File: src/rtl/fft_sample_loader.sv
// Front-end loader for the radix-2 FFT: writes one N-point frame into working memory,
// kicks the AGU and holds off input until finish. Macro FFT_LOADER_BITREV_EN selects bit-reversed addressing.
module fft_sample_loader #(
  parameter int unsigned N  = 8,
  parameter int unsigned DW = 16,
  parameter int unsigned AW = $clog2(N)
) (
  input  logic            clk,
  input  logic            rst_n,
  input  logic            in_valid,
  output logic            in_ready,
  input  logic [DW-1:0]   in_re,
  input  logic [DW-1:0]   in_im,
  input  logic            in_last,
  output logic            wr_en,
  output logic [AW-1:0]   wr_addr,
  output logic [2*DW-1:0] wr_data,
  output logic            fft_start,
  input  logic            fft_finish,
  output logic            busy,
  output logic            frame_err,
  output logic [15:0]     frames_done
);

  typedef enum logic [1:0] {StLoad, StDrain, StKick, StWait} state_e;

  state_e            state_q, state_d;
  logic [AW-1:0]     count_q, count_d;
  logic              in_ready_q;
  logic              wr_en_q;
  logic [AW-1:0]     wr_addr_q;
  logic [2*DW-1:0]   wr_data_q;
  logic              fft_start_q;
  logic              busy_q;
  logic              frame_err_q;
  logic [15:0]       frames_done_q;

  logic beat;
  logic last_slot;

  assign beat      = in_valid && in_ready_q;
  assign last_slot = (count_q == AW'(N - 1));

  function automatic logic [AW-1:0] addr_map(input logic [AW-1:0] c);
    logic [AW-1:0] r;
`ifdef FFT_LOADER_BITREV_EN
    for (int i = 0; i < int'(AW); i++) begin
      r[i] = c[int'(AW) - 1 - i];
    end
`else
    r = c;
`endif
    return r;
  endfunction

  always_comb begin
    state_d = state_q;
    count_d = count_q;
    unique case (state_q)
      StLoad: begin
        if (beat) begin
          if (last_slot) begin
            count_d = '0;
            state_d = StDrain;
          end else if (in_last) begin
            // Early last: drop the partial frame and realign to a new one.
            count_d = '0;
          end else begin
            count_d = count_q + AW'(1);
          end
        end
      end
      StDrain: state_d = StKick;
      StKick:  state_d = StWait;
      StWait:  if (fft_finish) state_d = StLoad;
      default: state_d = StLoad;
    endcase
  end

  always_ff @(posedge clk) begin
    if (!rst_n) begin
      state_q       <= StLoad;
      count_q       <= '0;
      in_ready_q    <= 1'b0;
      wr_en_q       <= 1'b0;
      wr_addr_q     <= '0;
      wr_data_q     <= '0;
      fft_start_q   <= 1'b0;
      busy_q        <= 1'b0;
      frame_err_q   <= 1'b0;
      frames_done_q <= '0;
    end else begin
      state_q     <= state_d;
      count_q     <= count_d;
      in_ready_q  <= (state_d == StLoad);
      busy_q      <= (state_d != StLoad);
      wr_en_q     <= beat;
      if (beat) begin
        wr_addr_q <= addr_map(count_q);
        wr_data_q <= {in_re, in_im};
      end
      fft_start_q <= (state_d == StKick);
      frame_err_q <= beat && (in_last != last_slot);
      if (state_d == StKick) begin
        frames_done_q <= frames_done_q + 16'd1;
      end
    end
  end

  assign in_ready    = in_ready_q;
  assign wr_en       = wr_en_q;
  assign wr_addr     = wr_addr_q;
  assign wr_data     = wr_data_q;
  assign fft_start   = fft_start_q;
  assign busy        = busy_q;
  assign frame_err   = frame_err_q;
  assign frames_done = frames_done_q;

endmodule
File: config.mk
export PLATFORM = asap7
export DESIGN_NAME = fft_sample_loader
export DESIGN_NICKNAME = d
export VERILOG_FILES = /design/src/rtl/fft_sample_loader.sv
export SDC_FILE = /design/constraint.sdc
export NUM_CORES = 1
export LEC_CHECK = 0
export ABC_AREA = 1
export BUFFER_PORTS_ARGS = -buffer_cell BUFx2_ASAP7_75t_R
export CAP_MARGIN = 30
export CORE_ASPECT_RATIO = 1.5
export CORE_MARGIN = 1
export CORE_UTILIZATION = 50
export CORNER = BC
export CTS_CLUSTER_DIAMETER = 30
export DETAILED_ROUTE_END_ITERATION = 6
export GPL_TIMING_DRIVEN = 1
export PLACE_DENSITY = 0.78
export SETUP_SLACK_MARGIN = 30.0
export SLEW_MARGIN = 20
export SYNTH_ARGS = -nofsm -noshare
export SYNTH_HDL_FRONTEND = slang
export SYNTH_SLANG_ARGS = --single-unit
File: constraint.sdc
# times in ps, capacitances in fF
create_clock -name clk -period 220 [get_ports clk]
set_clock_uncertainty 15 [all_clocks]
set_input_delay 44 -clock clk [delete_from_list [all_inputs] [get_ports clk]]
set_output_delay 44 -clock clk [all_outputs]
set_load 3 [all_outputs]
==> results.yml, run 1 <==
placement:
  port_buffers: 92
  dpl.hpwl_um: 586
  gp_congestion: 0.528
  placed_area_um2: 48.3
  pre_cts_slack_ps: 24.7
clock_tree:
  cts_tree: "done"
  clock_latency_ps: 46
  cts_max_path_buffers: 2
  htreeDepth: 3
  cts-root-buf: "BUFx4"
  cts_made_buffers: 9
  clkTransAtPathRegs_ps: 16
  clock_sinks: 61
floorplan:
  row_count: 40
  die_w_um: 9.27
  core_um2: 78.1
  die-area_um2: 120
  start_util: 0.507
  die_h_um: 12.9
  ios: 93
timing:
  fmax_mhz: 5380
  rsz0062_at_grt: "yes"
  tightestPinTransition_ps: 53.7
  slew_violations: 0
  setup_ws_ps: 34.3
  worst_slew_margin_rel: 0.832
  post-route-min-period_ps: 186
  fin_setup_tns_ps: 0
  finalSetupViolCount: 0
  fin_crit_sh: 0.844
  hold_viol_final: 0
power:
  p_int_w: 0.000760
  power_switching_share: 0.234
  vdd_ir_drop_max_v: 0.00580
  seq_power_share: 0.452
  power.share.clock: 0.395
  power.switching_w: 0.000232
  p_per_area_nw_per_um2: 18400
  p_leak_nw: 33.6
  combPwrFrac: 0.152
setup_path:
  endpoint_kind: "output port"
  critPathLaunchType: "register"
  cp.required_ps: 161
  rr_worst_depth: 7
  cp-endpoint: "frames_done[3]"
  cp_max_fo: 5
  worstPathArrival_ps: 127
  reg2reg_to: "frames_done[8]"
  crit_path_start: "frames_done[3]"
  crit_type: "register to output port"
  r2r_start: "frames_done[2]"
  reg2reg_slack_ps: 40
routing:
  drc: 0
  drt-total-wl_um: 808
  ant_nets: 0
  dr.pass1.iters: 2
  routed_via_density: 5.64
  wl_per_cell_um: 1.49
  vias: 3050
  drtIter0Drc: 11
finish:
  stdcell_area_um2: 53.8
  fillCellCount: 413
  seq_area_um2: 17.9
  syn_to_final_growth_pct: 35.8
  num_antenna_cells: 0
  multi_input_area_um2: 17.6
  nets: 493
  layout-drive-gt1-share: 0.551
global_routing:
  grt_pass1_wl_um: 1340
  grt.total_usage: 0.0876
  gr-total-overflow: 0
  grt_max_degree: 36
  grt_pass1_vias: 3043
yosys:
  seq_area_frac_synth: 0.449
  synth_nets: 355
  ys_ff_latch: 61
  synthCells: 318
  yosys_warnings: 1
  synthAdderAreaFrac: 0
  synth_comb_area_leader: "compound AO/OA/AOI/OAI gates"
  synthDistinctLibCells: 23
  synth_compound_area_frac: 0.258
  synth-simple-area-share: 0.183
  mappedNetlistArea_um2: 39.6
  synth-xor-area-share: 0.00405
  syn_avg_cell_area_um2: 0.125
flow_run:
  maxCapViolations: 0
worst_hold_path:
  min_path_type: "input port to register"
run_status:
  status: "completed"
==> registers in the layout, indices dropped and copies added, names as in the netlist <==
register / count
in_ready: 1
wr_data: 32
wr_en: 1
count_q: 3
fft_start: 1
frames_done: 16
frame_err: 1
state_q: 2
wr_addr: 3
busy: 1
==> cells by family (layout without fill, tap and decap cells) <==
group                     after synthesis  after routing
AOI/OAI and AO/OA                      98             98
xor gates and xnor gates                1              1
buffers and inverters                  84            227
DFF                                    61             61
and+or+nand+nor                        74             74
==> layout make-up <==
class / count / share of cell area
clock buffers: 15 / 0.0380
inverters: 71 / 0.0599
well taps: 80 / 0.0434
multi-input cells: 173 / 0.328
clock inverters: 1 / 0.00136
flip-flops and latches: 61 / 0.333
repair buffers: 140 / 0.197
==> through the flow <==
| stage | hold WS (ps) | util | cells | total power, W |
|---|---|---|---|---|
| floorplan | 26.5 | - | 318 | 0.000558 |
| global placement | 27.9 | 0.618 | 482 | 0.000600 |
| detailed placement | 28.4 | 0.618 | 482 | 0.000601 |
| CTS | 4.96 | 0.679 | 534 | 0.000996 |
| global route | 5.26 | 0.688 | 541 | 0.00102 |
| finish | 6.61 | 0.688 | 541 | 0.000992 |
==> power groups by stage <==
| stage | logic (W) | clock network, W | registers [W] |
|---|---|---|---|
| after floorplan | 0.0000956 | 0 | 0.000462 |
| after global placement | 0.000137 | 0 | 0.000463 |
| after detailed placement | 0.000138 | 0 | 0.000463 |
| after CTS | 0.000152 | 0.000396 | 0.000449 |
| after global routing | 0.000158 | 0.000408 | 0.000449 |
| final | 0.000151 | 0.000392 | 0.000449 |
==> synth_stat cells <==
| master | n | area [um^2] |
|---|---|---|
| AND2x2 | 5 | 0.437 |
| AND3x1 | 11 | 0.962 |
| AND3x2 | 1 | 0.102 |
| AND4x1 | 2 | 0.204 |
| AO21x1 | 6 | 0.525 |
| AOI21x1 | 10 | 1.17 |
| BUFx2 | 11 | 0.802 |
| BUFx3 | 2 | 0.175 |
| DFFHQNx1 | 61 | 17.8 |
| INVx1 | 65 | 2.84 |
| INVx2 | 5 | 0.292 |
| INVx4 | 1 | 0.0875 |
| NAND2x1 | 17 | 1.49 |
| NAND2x2 | 2 | 0.292 |
| NAND3x1 | 4 | 0.642 |
| NOR2x1 | 26 | 2.27 |
| NOR2x2 | 4 | 0.583 |
| NOR3x1 | 1 | 0.160 |
| OA211x2 | 1 | 0.117 |
| OA21x2 | 71 | 7.25 |
| OAI21x1 | 10 | 1.17 |
| OR3x1 | 1 | 0.0875 |
| XOR2x2 | 1 | 0.160 |
==> layout by cell type, fill, tap and decap left out, types with 6 or more instances in the layout <==
cell type and n:
BUFx4 9, OAI21x1 10, NAND2x1 17, INVx1 65
AND3x1 11, BUFx2 126, OA21x2 71, BUFx3 12
AOI21x1 10, DFFHQNx2 7, NOR2x1 26, AO21x1 6
DFFHQNx1 54
==> critical path, stage by stage, from the launching register on <==
cell and delay [ps]:
DFFHQNx2 54, INVx1 10, BUFx2 17
==> routing by layer <==
metal,routed length [um],global-route usage
M3,411,0.186
M6,0,0
M4,58,0.0271
M2,293,0.169
M7,0,0
M5,45,0.0470
==> worst min path at each step <==
stage | depth (start not counted) | endpoint | start
3_5_place_dp | 1 | frames_done[5] | frames_done[5]
6_report | 3 | state_q[1] | fft_finish
4_1_cts | 3 | state_q[1] | fft_finish
5_1_grt | 3 | state_q[1] | fft_finish
3_3_place_gp | 1 | frames_done[5] | frames_done[5]
2_1_floorplan | 1 | frames_done[5] | frames_done[5]
==> repair_timing <==
item,4_1_cts,5_1_grt
endpoints found under the setup margin,4,6
hold buffers,33,0
gates resized for setup,3,4
endpoints found under the hold margin,33,0
setup buffers,3,7
No activity file was read; power rests on OpenSTA's default activity.
==> inputs of run 2 (changes only) <==
==> constraint.sdc (replaced) <==
# times in ps, capacitances in fF
create_clock -name clk -period 180 [get_ports clk]
set_clock_uncertainty 15 [all_clocks]
set_input_delay 36 -clock clk [delete_from_list [all_inputs] [get_ports clk]]
set_output_delay 36 -clock clk [all_outputs]
set_load 3 [all_outputs]
==> run 2 against run 1 <==
Clock power down 4%. Final cell count increased by 18%. Combinational power rose by 77%. Setup slack worse by 30 ps. First-iteration DRC count rose to 2.7 times the previous value. Sequential power rose by 22%. Sequential cell count unchanged. Global-route usage increased by 1.7 points. Worst hold slack worse by 4.1 ps.
==> results.yml, run 2 (same netlist as run 1, synthesis figures left out) <==
run_status:
  status: "completed"
timing:
  slew_violations: 0
  post-route-min-period_ps: 176
  finalSetupViolCount: 0
  fmax_mhz: 5690
  fin_setup_tns_ps: 0
  fin_crit_sh: 0.977
  worst_slew_margin_rel: 0.846
  hold_ws_ps: 2.46
  hold_viol_final: 0
  setup_ws_ps: 4.14
  tightestPinTransition_ps: 49.3
  rsz0062_at_grt: "yes"
placement:
  gp_congestion: 0.541
  dpl.hpwl_um: 591
  port_buffers: 92
  pre_cts_slack_ps: 6.86
worst_hold_path:
  min_path_type: "input port to register"
  holdPathStages: 3
  hold_end: "wr_data[10]"
  hp-start: "in_im[10]"
global_routing:
  grt_use_m3: 0.243
  grtUsagem4: 0.0332
  grt.total_usage: 0.105
  grt_max_degree: 29
  grt_pass1_vias: 3569
  grt_pass1_wl_um: 1580
  gr-total-overflow: 0
  busiest_layer: "M3"
  m2_usage: 0.187
setup_path:
  rr_worst_depth: 7
  cp.required_ps: 201
  worstPathArrival_ps: 197
  worst_path_most_repeated_cell: "NOR2x1"
  cp_num_buf_inv: 1
  max_stage_delay_ps: 45
  crit_slowest_cell: "DFFHQNx2"
  cp_max_fo: 4
  endpoint_kind: "register"
  critPathLaunchType: "register"
  worstPathCellList: "BUFx3 -> NOR2x1 -> NAND2x1 -> NOR2x1 -> NAND2x2 -> OAI21x1 -> AOI21x1"
  reg2reg_slack_ps: 4
  r2r_start: "frames_done[3]"
  reg2reg_to: "frames_done[11]"
  crit_type: "register to register"
  critPathTopFamily: "simple AND/OR/NAND/NOR gates"
routing:
  vias: 3728
  drtIter0Drc: 30
  drt-total-wl_um: 1170
  ant_nets: 0
  routed_via_density: 5.83
  drc: 0
  dr.pass1.iters: 3
  wl_per_cell_um: 1.83
floorplan:
  row_count: 40
  start_util: 0.507
  die-area_um2: 120
  die_w_um: 9.27
  ios: 93
  core_um2: 78.1
  die_h_um: 12.9
power:
  vdd_ir_drop_max_v: 0.00783
  p_total_w: 0.00119
  p_leak_nw: 47.9
  p_per_area_nw_per_um2: 18200
clock_tree:
  cts-root-buf: "BUFx4"
  clock_sinks: 61
  cts_made_buffers: 9
  htreeDepth: 3
  cts_max_path_buffers: 2
  clock_latency_ps: 45
  cts_tree: "done"
  clkTransAtPathRegs_ps: 15
finish:
  nets: 593
  fin_util: 0.838
  syn_to_final_growth_pct: 65.5
  largest_reg_flops: 32
  layout-drive-gt1-share: 0.673
  seq_area_um2: 17.9
  fillCellCount: 302
  final_common_cell: "BUFx3"
  multi_input_area_um2: 18.6
  num_antenna_cells: 0
  layout_common_cells: "BUFx3 (133), BUFx2 (82), OA21x2 (71)"
flow_run:
  maxCapViolations: 0
run 2: area by class of cell:
class	count	area share
clock inverter	1	0.00111
clock buffer	14	0.0227
timing repair buffer	240	0.331
inverter	71	0.0532
tap	80	0.0356
multi-input combinational	173	0.283
sequential	61	0.273
run 2: how the worst max path moves through the flow:
| stage | cells after the start | slack [ps] | to | start |
|---|---|---|---|---|
| 2_1_floorplan | 6 | 9 | frames_done[6] | state_q[1] |
| 3_3_place_gp | 7 | 9 | wr_data[3] | in_valid |
| 3_5_place_dp | 7 | 7 | wr_data[3] | in_valid |
| 4_1_cts | 3 | 4 | frames_done[3] | frames_done[3] |
| 5_1_grt | 7 | -2 | frames_done[11] | frames_done[3] |
| 6_report | 7 | 4 | frames_done[11] | frames_done[3] |
run 2: per-layer routing:
layer | share of wire | wire length [um] | up-vias
M7 | 0 | 0 | -
M6 | 0 | 0 | 0
M5 | 0.044 | 52 | 2
M4 | 0.076 | 89 | 59
M3 | 0.56 | 655 | 240
M2 | 0.32 | 371 | 1958
M1 | - | - | 1469
run 2: worst register-to-register path, delay by kind of cell, from the launching register on:
family	cells	stage delay, ps
buf+inv	1	18
compound gates	2	21
simple gates	4	68
flops	1	45
run 2: what timing repair did:
item	in CTS	in global routing
hold buffers	35	8
resized for setup	107	18
setup endpoints to repair	110	111
endpoints found under the hold margin	35	8
pin swaps	17	28
setup buffers	56	28
gates cloned	4	2
run 2: through the flow:
step	std cells	cell area (um^2)
2_1_floorplan	318	40.0
3_3_place_gp	492	49.6
3_5_place_dp	492	49.6
4_1_cts	602	61.7
5_1_grt	640	65.5
6_report	640	65.5
run 2: report_power, final:
| group | total (W) | leakage [nW] | internal, W | switching [W] |
|---|---|---|---|---|
| registers | 0.000550 | 10.2 | 0.000542 | 0.00000821 |
| logic | 0.000268 | 36.5 | 0.000157 | 0.000112 |
| clock network | 0.000376 | 1.18 | 0.000193 | 0.000182 |
==> inputs of run 3 (changes only) <==
--- a/config.mk
+++ b/config.mk
@@ -10,12 +10,12 @@
 export CAP_MARGIN = 30
 export CORE_ASPECT_RATIO = 1.5
 export CORE_MARGIN = 1
-export CORE_UTILIZATION = 50
+export CORE_UTILIZATION = 52
 export CORNER = BC
 export CTS_CLUSTER_DIAMETER = 30
 export DETAILED_ROUTE_END_ITERATION = 6
 export GPL_TIMING_DRIVEN = 1
-export PLACE_DENSITY = 0.78
+export PLACE_DENSITY = 0.81
 export SETUP_SLACK_MARGIN = 30.0
 export SLEW_MARGIN = 20
 export SYNTH_ARGS = -nofsm -noshare
==> run 3 against run 2 <==
Worst hold slack better by 5.3 ps. Global-route usage grew 0.95 points. Critical endpoint is now frames_done[7]. Register-to-register slack about the same.
==> results.yml, run 3 (same netlist as run 1, synthesis figures left out) <==
run_status:
  status: "completed"
setup_path:
  crit_type: "register to output port"
  cp.required_ps: 129
  r2r_start: "frames_done[0]"
  cp_max_fo: 2
  worstPathArrival_ps: 126
  reg2reg_slack_ps: 4
  reg2reg_to: "frames_done[9]"
  critPathLaunchType: "register"
  endpoint_kind: "output port"
  rr_worst_depth: 8
placement:
  port_buffers: 92
  dpl.hpwl_um: 599
  pre_cts_slack_ps: 7.88
  gp_congestion: 0.550
power:
  p_per_area_nw_per_um2: 18700
  p_leak_nw: 49.9
  vdd_ir_drop_max_v: 0.00705
routing:
  drc: 0
  drt-total-wl_um: 1320
  wl_per_cell_um: 2.02
  drtIter0Drc: 36
  m2Wirelength_um: 395
  routed_via_density: 6.13
  dr.pass1.iters: 4
  ant_nets: 0
  vias: 4012
  dr_wl_m3_um: 730
  wl_m4_um: 119
finish:
  seq_area_um2: 17.9
  layout-drive-gt1-share: 0.700
  multi_input_area_um2: 19.0
  fillCellCount: 203
  syn_to_final_growth_pct: 71.1
  final_common_cell: "BUFx3"
  num_antenna_cells: 0
  nets: 608
  layout_common_cells: "BUFx3 (123), BUFx2 (115), OA21x2 (71)"
  largest_reg_flops: 32
worst_hold_path:
  hold_end: "state_q[1]"
  min_path_type: "input port to register"
  hp-start: "rst_n"
  holdPathStages: 3
clock_tree:
  clock_sinks: 61
  cts_tree: "done"
  cts_made_buffers: 9
  cts-root-buf: "BUFx2"
  clkTransAtPathRegs_ps: 24
  clock_latency_ps: 46
  htreeDepth: 3
  cts_max_path_buffers: 2
timing:
  finalSetupViolCount: 0
  fmax_mhz: 5660
  setup_ws_ps: 3.27
  tightestPinTransition_ps: 50.2
  slew_violations: 0
  hold_viol_final: 0
  hold_ws_ps: 7.78
  post-route-min-period_ps: 177
  fin_crit_sh: 0.982
  worst_slew_margin_rel: 0.843
  rsz0062_at_grt: "yes"
global_routing:
  grt_pass1_vias: 3644
  grt_max_degree: 33
  grt.total_usage: 0.114
  grt_pass1_wl_um: 1690
  gr-total-overflow: 0
floorplan:
  die-area_um2: 116
  core_um2: 74.5
  ios: 93
  row_count: 39
  start_util: 0.532
  die_w_um: 9.13
  die_h_um: 12.7
flow_run:
  maxCapViolations: 0
[run 3: routing by layer]
metal	up-vias	global-route usage	share of wire
M1	1500	-	-
M2	2109	0.204	0.30
M3	314	0.270	0.55
M4	87	0.0339	0.090
M5	2	0.0427	0.055
M6	0	0	0.0015
M7	-	0	0
[run 3: repair_timing]
item,4_1_cts,5_1_grt
pin swaps,14,50
setup buffers,48,27
resized for setup,89,47
gates cloned,0,5
setup endpoints to repair,74,112
endpoints found under the hold margin,36,6
hold buffers,62,6
[run 3: report_power, final]
group          switching (W)  leakage [nW]  internal (W)  total, W
Clock               0.000198          1.53      0.000244  0.000442
Combinational       0.000117          38.2      0.000162  0.000280
Sequential        0.00000887          10.2      0.000538  0.000547
[run 3: critical path, cell delays in order, from the launching register on]
cell	delay, ps
DFFHQNx1	42
BUFx3	18
INVx3	7
BUFx6f	13
[run 3: worst max-delay path by stage]
stage               cells after the start      startpoint  slack (ps)             end
finish                                  3  frames_done[7]           3  frames_done[7]
global route                            3  frames_done[7]          -3  frames_done[7]
CTS                                     3  frames_done[3]           3  frames_done[3]
detailed placement                      8        in_valid           8      count_q[0]
global placement                        8        in_valid          11      count_q[0]
floorplan                               6      state_q[1]           9  frames_done[6]
[run 3: final cells by class]
type / instances / share of cell area
Timing Repair Buffer: 255 / 0.341
Sequential cell: 61 / 0.264
Tap cell: 78 / 0.0336
Clock buffer: 15 / 0.0269
Clock inverter: 1 / 0.00108
Multi-Input combinational cell: 173 / 0.281
Inverter: 71 / 0.0527
[run 3: per-stage QoR]
step / instances / total power, W / utilization / setup TNS, ps / cell area [um^2]
after global routing: 654 / 0.00129 / 0.910 / -8.06 / 67.8
final: 654 / 0.00127 / 0.910 / 0 / 67.8
after CTS: 616 / 0.00121 / 0.837 / 0 / 62.3
after detailed placement: 490 / 0.000737 / 0.665 / 0 / 49.5
after global placement: 490 / 0.000736 / 0.665 / 0 / 49.5
after floorplan: 318 / 0.000682 / - / 0 / 40.0
